`src/rtl/srlatch_bank_ctrl_pkg.sv`:
```
// Shared types for the SR latch bank controller:
// FSM state encodings, op encodings and a pointer-width helper.
package srlatch_bank_ctrl_pkg;

  typedef enum logic [1:0] {
    ST_IDLE  = 2'd0,
    ST_PULSE = 2'd1,
    ST_GAP   = 2'd2,
    ST_CHECK = 2'd3
  } state_t;

  localparam logic OP_SET = 1'b1;
  localparam logic OP_RST = 1'b0;

  function automatic int ptr_w(input int n);
    return (n > 1) ? $clog2(n) : 1;
  endfunction

endpackage

```
`src/rtl/srlatch_bank_ctrl_rr.sv`:
```
// Round-robin grant: first valid requester at or after rr_ptr,
// wrapping to the lowest index below it.
module rr_arbiter #(
  parameter int NREQ  = 2,
  parameter int PTR_W = 1
) (
  input  logic [NREQ-1:0]  req_valid,
  input  logic [PTR_W-1:0] rr_ptr,
  output logic [NREQ-1:0]  grant
);

  logic found;

  always_comb begin
    grant = '0;
    found = 1'b0;
    for (int i = 0; i < NREQ; i++) begin
      if (!found && req_valid[i] && i >= int'(rr_ptr)) begin
        grant[i] = 1'b1;
        found    = 1'b1;
      end
    end
    for (int i = 0; i < NREQ; i++) begin
      if (!found && req_valid[i]) begin
        grant[i] = 1'b1;
        found    = 1'b1;
      end
    end
  end

endmodule

```
`src/rtl/srlatch_bank_ctrl.sv`:
```
// Arbitrates set/clear requests onto an SR latch bank as registered pulses.
// Define SRLATCH_QCHECK_EN to add the q read-back CHECK state and chk_err.
module srlatch_bank_ctrl
  import srlatch_bank_ctrl_pkg::*;
#(
  parameter int NREQ    = 2,
  parameter int NLATCH  = 4,
  parameter int IDX_W   = 2,
  parameter int PULSE_W = 2,
  parameter int GAP_W   = 1
) (
  input  logic                    clk,
  input  logic                    rst_n,
  input  logic [NREQ-1:0]         req_valid,
  input  logic [NREQ-1:0]         req_op,
  input  logic [NREQ*IDX_W-1:0]   req_idx,
  output logic [NREQ-1:0]         req_ready,
  output logic [NLATCH-1:0]       latch_s,
  output logic [NLATCH-1:0]       latch_r,
  input  logic [NLATCH-1:0]       latch_q,
  output logic                    busy,
  output logic                    err_idx
`ifdef SRLATCH_QCHECK_EN
  ,
  output logic                    chk_err
`endif
);

  localparam int PTR_W   = ptr_w(NREQ);
  localparam int CNT_MAX = (PULSE_W > GAP_W) ? PULSE_W : GAP_W;
  localparam int CNT_W   = $clog2(CNT_MAX + 1);
  localparam logic [IDX_W:0] NL = (IDX_W+1)'(NLATCH);
`ifdef SRLATCH_QCHECK_EN
  localparam bit CHK_EN = 1'b1;
`else
  localparam bit CHK_EN = 1'b0;
`endif

  state_t              state, nxt;
  logic [CNT_W-1:0]    cnt;
  logic [PTR_W-1:0]    rr_ptr, rr_nxt;
  logic                op_q, gop;
  logic [IDX_W-1:0]    idx_q, gidx;
  logic [NREQ-1:0]     grant, ready_d;
  logic [NLATCH-1:0]   dec, s_d, r_d;
  logic                in_range, accept;
  logic                pulse_done, gap_done;
  logic                busy_d, err_d;

  rr_arbiter #(
    .NREQ  (NREQ),
    .PTR_W (PTR_W)
  ) u_arb (
    .req_valid (req_valid),
    .rr_ptr    (rr_ptr),
    .grant     (grant)
  );

  always_comb begin
    gop    = 1'b0;
    gidx   = '0;
    rr_nxt = rr_ptr;
    for (int i = 0; i < NREQ; i++) begin
      if (grant[i]) begin
        gop    = req_op[i];
        gidx   = req_idx[i*IDX_W +: IDX_W];
        rr_nxt = PTR_W'((i + 1) % NREQ);
      end
    end
  end

  always_comb begin
    dec = '0;
    for (int i = 0; i < NLATCH; i++)
      dec[i] = (idx_q == IDX_W'(i));
  end

  assign in_range   = {1'b0, idx_q} < NL;
  assign accept     = (state == ST_IDLE) && |(req_ready & req_valid);
  assign pulse_done = (cnt == CNT_W'(PULSE_W - 1));
  assign gap_done   = (cnt == CNT_W'(GAP_W - 1));

  always_ff @(posedge clk or negedge rst_n) begin
    if (!rst_n) state <= ST_IDLE;
    else        state <= nxt;
  end

  always_comb begin
    nxt = state;
    unique case (state)
      ST_IDLE:  if (accept) nxt = ST_PULSE;
      ST_PULSE: if (pulse_done) nxt = ST_GAP;
      ST_GAP:   if (gap_done) nxt = CHK_EN ? ST_CHECK : ST_IDLE;
      ST_CHECK: nxt = ST_IDLE;
      default:  nxt = ST_IDLE;
    endcase
  end

  // Ready is issued on the edge entering IDLE so a waiting requester
  // is granted in the very first IDLE cycle.
  always_comb begin
    ready_d = (nxt == ST_IDLE) ? grant : '0;
    s_d     = '0;
    r_d     = '0;
    if (nxt == ST_PULSE && in_range) begin
      if (op_q == OP_SET) s_d = dec;
      if (op_q == OP_RST) r_d = dec;
    end
    busy_d = (nxt != ST_IDLE);
    err_d  = accept && !in_range;
  end

  always_ff @(posedge clk or negedge rst_n) begin
    if (!rst_n) begin
      req_ready <= '0;
      latch_s   <= '0;
      latch_r   <= '0;
      busy      <= 1'b0;
      err_idx   <= 1'b0;
      cnt       <= '0;
      rr_ptr    <= '0;
      op_q      <= 1'b0;
      idx_q     <= '0;
    end else begin
      req_ready <= ready_d;
      latch_s   <= s_d;
      latch_r   <= r_d;
      busy      <= busy_d;
      err_idx   <= err_d;
      if (nxt != state)         cnt <= '0;
      else if (state != ST_IDLE) cnt <= cnt + 1'b1;
      if (|ready_d) begin
        op_q   <= gop;
        idx_q  <= gidx;
        rr_ptr <= rr_nxt;
      end
    end
  end

`ifdef SRLATCH_QCHECK_EN
  logic chk_d;

  // q is sampled in the last GAP cycle so chk_err lands inside CHECK.
  assign chk_d = (state == ST_GAP) && (nxt == ST_CHECK) && in_range &&
                 ((|(latch_q & dec)) != op_q);

  always_ff @(posedge clk or negedge rst_n) begin
    if (!rst_n) chk_err <= 1'b0;
    else        chk_err <= chk_d;
  end
`else
  logic unused_q;
  assign unused_q = ^latch_q;
`endif

endmodule

```
`config.mk`:
```
export PLATFORM = ihp-sg13g2
export DESIGN_NAME = srlatch_bank_ctrl
export DESIGN_NICKNAME = d
export VERILOG_FILES = /design/src/rtl/srlatch_bank_ctrl_pkg.sv /design/src/rtl/srlatch_bank_ctrl_rr.sv /design/src/rtl/srlatch_bank_ctrl.sv
export SDC_FILE = /design/constraint.sdc
export NUM_CORES = 1
export LEC_CHECK = 0
export BUFFER_PORTS_ARGS = -buffer_cell sg13g2_buf_4
export CAP_MARGIN = 20
export CORE_AREA = 18 18 81 84
export DETAILED_ROUTE_END_ITERATION = 10
export DIE_AREA = 0 0 99 102
export HOLD_SLACK_MARGIN = 0.15
export PLACE_DENSITY = 0.74
export SETUP_SLACK_MARGIN = 0.15
export SYNTH_ARGS = -nofsm -noshare
export SYNTH_HDL_FRONTEND = slang
export SYNTH_HIERARCHICAL = 1
export SYNTH_SLANG_ARGS = --single-unit
export TNS_END_PERCENT = 10
```
`constraint.sdc`:
```
create_clock -name clk -period 2.4 [get_ports clk]
set_input_delay 0.24 -clock clk [delete_from_list [all_inputs] [get_ports clk]]
set_output_delay 0.24 -clock clk [all_outputs]
set_load 0.05 [all_outputs]
```
==> results.md <==
- # Taps: 0
- Critical path peak fanout: 7
- Hold-fix buffers at CTS: 0
- Syn_area_per_cell: about 18 um2
- Clk buf depth: 2
- Synth warn: 4
- Gate power share: 33.0%
- Overall routing resource usage: approximately 4.2%
- Clock power frac: 9.0%
- Internal cell power: around 0.79 mW
- Footprint of the multi-input gates: 531.6 um2
- Fin crit period: 0.9841 ns
- Dpl hpwl: 2177 um
- Cell Pwr Density: 610.6 nW/um2
- Setup Buffers After CTS: 0
- Worst slew pin tran: between 0.3 and 0.4 ns
- Root buffer cell: buf_2
- Max-cap violation count: 0
- Setup crit end kind: flop
- Skew-Pair Late Insertion Delay: 0.18 ns
- Peak VDD IR: 3.026 mV
- Number of antenna diodes: 0
- Metal3 Wirelength: 1197 um
- Seq/Total Area, Yosys: 60.29%
- Arr. time, crit path: 1.04 ns
- Die height: 102 um
- Sw Ratio: 31.19%
- Clock tree from TritonCTS: built
- Register area: 930.8 um2
- WL per Instance: 23.24 um
- Highest clock rate: just over 1000 MHz
- Nets: 128
- FILL cells: roughly 240
- Syn_nets: 101
- Via count: 675
- Initial Utilization: 38.51%
- Port Buffer Count: 20
- DRC: 0
- Gpl congestion: 0.5491
- Pin count of the biggest net entering global routing: 9
- Vias per inst: 5.973
- Num CTS Buffers: 5
- Area Growth Syn to Fin: 21.03%
- DRT Pass-1 Iters: 4
- Fin crit share: 41.00%
- Final hold slack: approximately 0.25 ns
- Wire length on Metal4: 7 um
- Initial DRC Count: 49
- Crit path required time: 2.46 ns
- Final setup vio count: 0
- Row count: 17
- Synthesized cell area: 1544 um2
- Routed WL: between 2000 and 3000 um
- CTS clk-pin slew, worst paths: 0.05 ns
- H-tree depth: 2
- Max-fanout violation count: 0
- Clock Skew: 0.003920 ns
- Max Slew Vio Count: 0
- Total grt overflow: 0
- Worst hold path class: in2async
- Sink Count: 19
- Crit Path Category: reg2reg
- Core area: 4010 um2
- Antenna Nets Post-Route: 0
- Sum of negative setup slack: 0 ns
- Vias in the first global route: between 700 and 800
- Die area: 10100 um2
- Yosys reg bits: 19
- Global-route wire length before repair: 4456 um
- CP startpoint kind: flop
- Library cells used by synthesis: 19
- Relative slew slack: 86.33%
- Seq pwr share: 58.0%
- Share of cells above drive strength 1: 22.12%
- Initial antenna violation count: 0
- Die W: between 90 and 100 um
- Metal2 Routed Length: between 1000 and 1500 um
- Synthesized instance count: 87
- Post-cts resize count: 0
- Final Hold Vio Count: 0
- RSZ-0062 raised after global routing: false
- Status: complete, no violations
- Psw: 0.3559 mW
- Lkg Pwr: 143.8 nW
- IO Pins: 26
[routing by layer]
metal	part of all wire, %	vias to the layer above	track usage (%)
Metal5	0	-	0
Metal4	0.27	0	0
Metal3	46	4	6.652
Metal2	54	306	10.63
Metal1	-	365	-
[cell type report]
class | instances | share of cell area, %
clock buffers | 5 | 2.427
inverters | 8 | 2.330
multi-input cells | 57 | 28.45
repair buffers | 22 | 16.31
flip-flops and latches | 19 | 49.81
tie cells | 1 | 0.3883
clock inverters | 1 | 0.2913
[logic make-up (layout without fill, tap and decap cells)]
family                 count (synthesis)  in the layout  synth area share, %
AO/OA/AOI/OAI                         16             16                10.45
flip-flops                            19             19                60.29
AND/OR/NAND/NOR                       40             40                22.80
multiplexers                           1              1                1.175
other                                  1              1               0.4701
buffers and inverters                 10             36                4.818
[power by group through the flow]
stage | combinational [mW] | clock (mW) | sequential, mW
2_1_floorplan | 0.198 | 0 | 0.738
3_5_place_dp | 0.378 | 0 | 0.668
5_1_grt | 0.416 | 0.122 | 0.675
6_report | 0.377 | 0.103 | 0.661
3_3_place_gp | 0.367 | 0 | 0.663
4_1_cts | 0.378 | 0.108 | 0.662
[synthesized netlist by cell type]
master	count	share of area, %
nand2_1	6	2.8
mux2_1	1	1.2
tielo	1	0.47
nor3_1	2	1.2
buf_1	1	0.47
nand2b_1	6	3.5
and2_1	2	1.2
nor2_1	9	4.2
inv_1	8	2.8
o21ai_1	8	4.7
nand3_1	1	0.59
or2_1	1	0.59
a21oi_1	3	1.8
nor2b_1	4	2.4
dfrbpq_1	19	60
buf_8	1	1.5
a221oi_1	2	1.9
nand4_1	9	6.3
a22oi_1	3	2.1
[sequential cells by signal, indices dropped and copies added (netlist names)]
name / flops
busy: 1
latch_s: 4
rr_ptr: 1
idx_q: 2
req_ready: 2
op_q: 1
state: 2
cnt: 2
latch_r: 4
[critical path, stage by stage, from the launching register on]
cell,delay (ns)
dfrbpq_1,0.24
nor2b_1,0.19
o21ai_1,0.22
nand4_1,0.09
nand4_1,0.11
[layout by cell type (no fill, tap or decap), types with 3 or more instances in the layout]
cell,synthesis,final
buf_4,0,20
dfrbpq_1,19,19
inv_1,8,9
nor2_1,9,9
nand4_1,9,9
o21ai_1,8,8
nand2b_1,6,6
nand2_1,6,6
buf_2,0,5
nor2b_1,4,4
a22oi_1,3,3
a21oi_1,3,3
[path summary, 6_finish.rpt]
path	startpoint	endpoint	slack [ns]	cells past startpoint
max reg2reg	state[1]	idx_q[1]	1.42	4
min in group clk	req_op[1]	op_q	0.26	3
max	state[1]	idx_q[1]	1.42	4
min	rst_n	busy	0.25	1
min reg2reg	rr_ptr	rr_ptr	0.31	2
max in group asynchronous	rst_n	latch_r[0]	1.63	3
[stage by stage]
step / cell area (um2) / worst slack, ns / total power [mW] / cells / util (%)
floorplan: 1544 / 1.395 / 0.9352 / 87 / -
global placement: 1818 / 1.342 / 1.030 / 107 / 45.34
detailed placement: 1818 / 1.341 / 1.046 / 107 / 45.34
CTS: 1869 / 1.430 / 1.148 / 113 / 46.61
global route: 1869 / 1.318 / 1.213 / 113 / 46.61
finish: 1869 / 1.416 / 1.141 / 113 / 46.61
(Power assumes the default switching activity.)
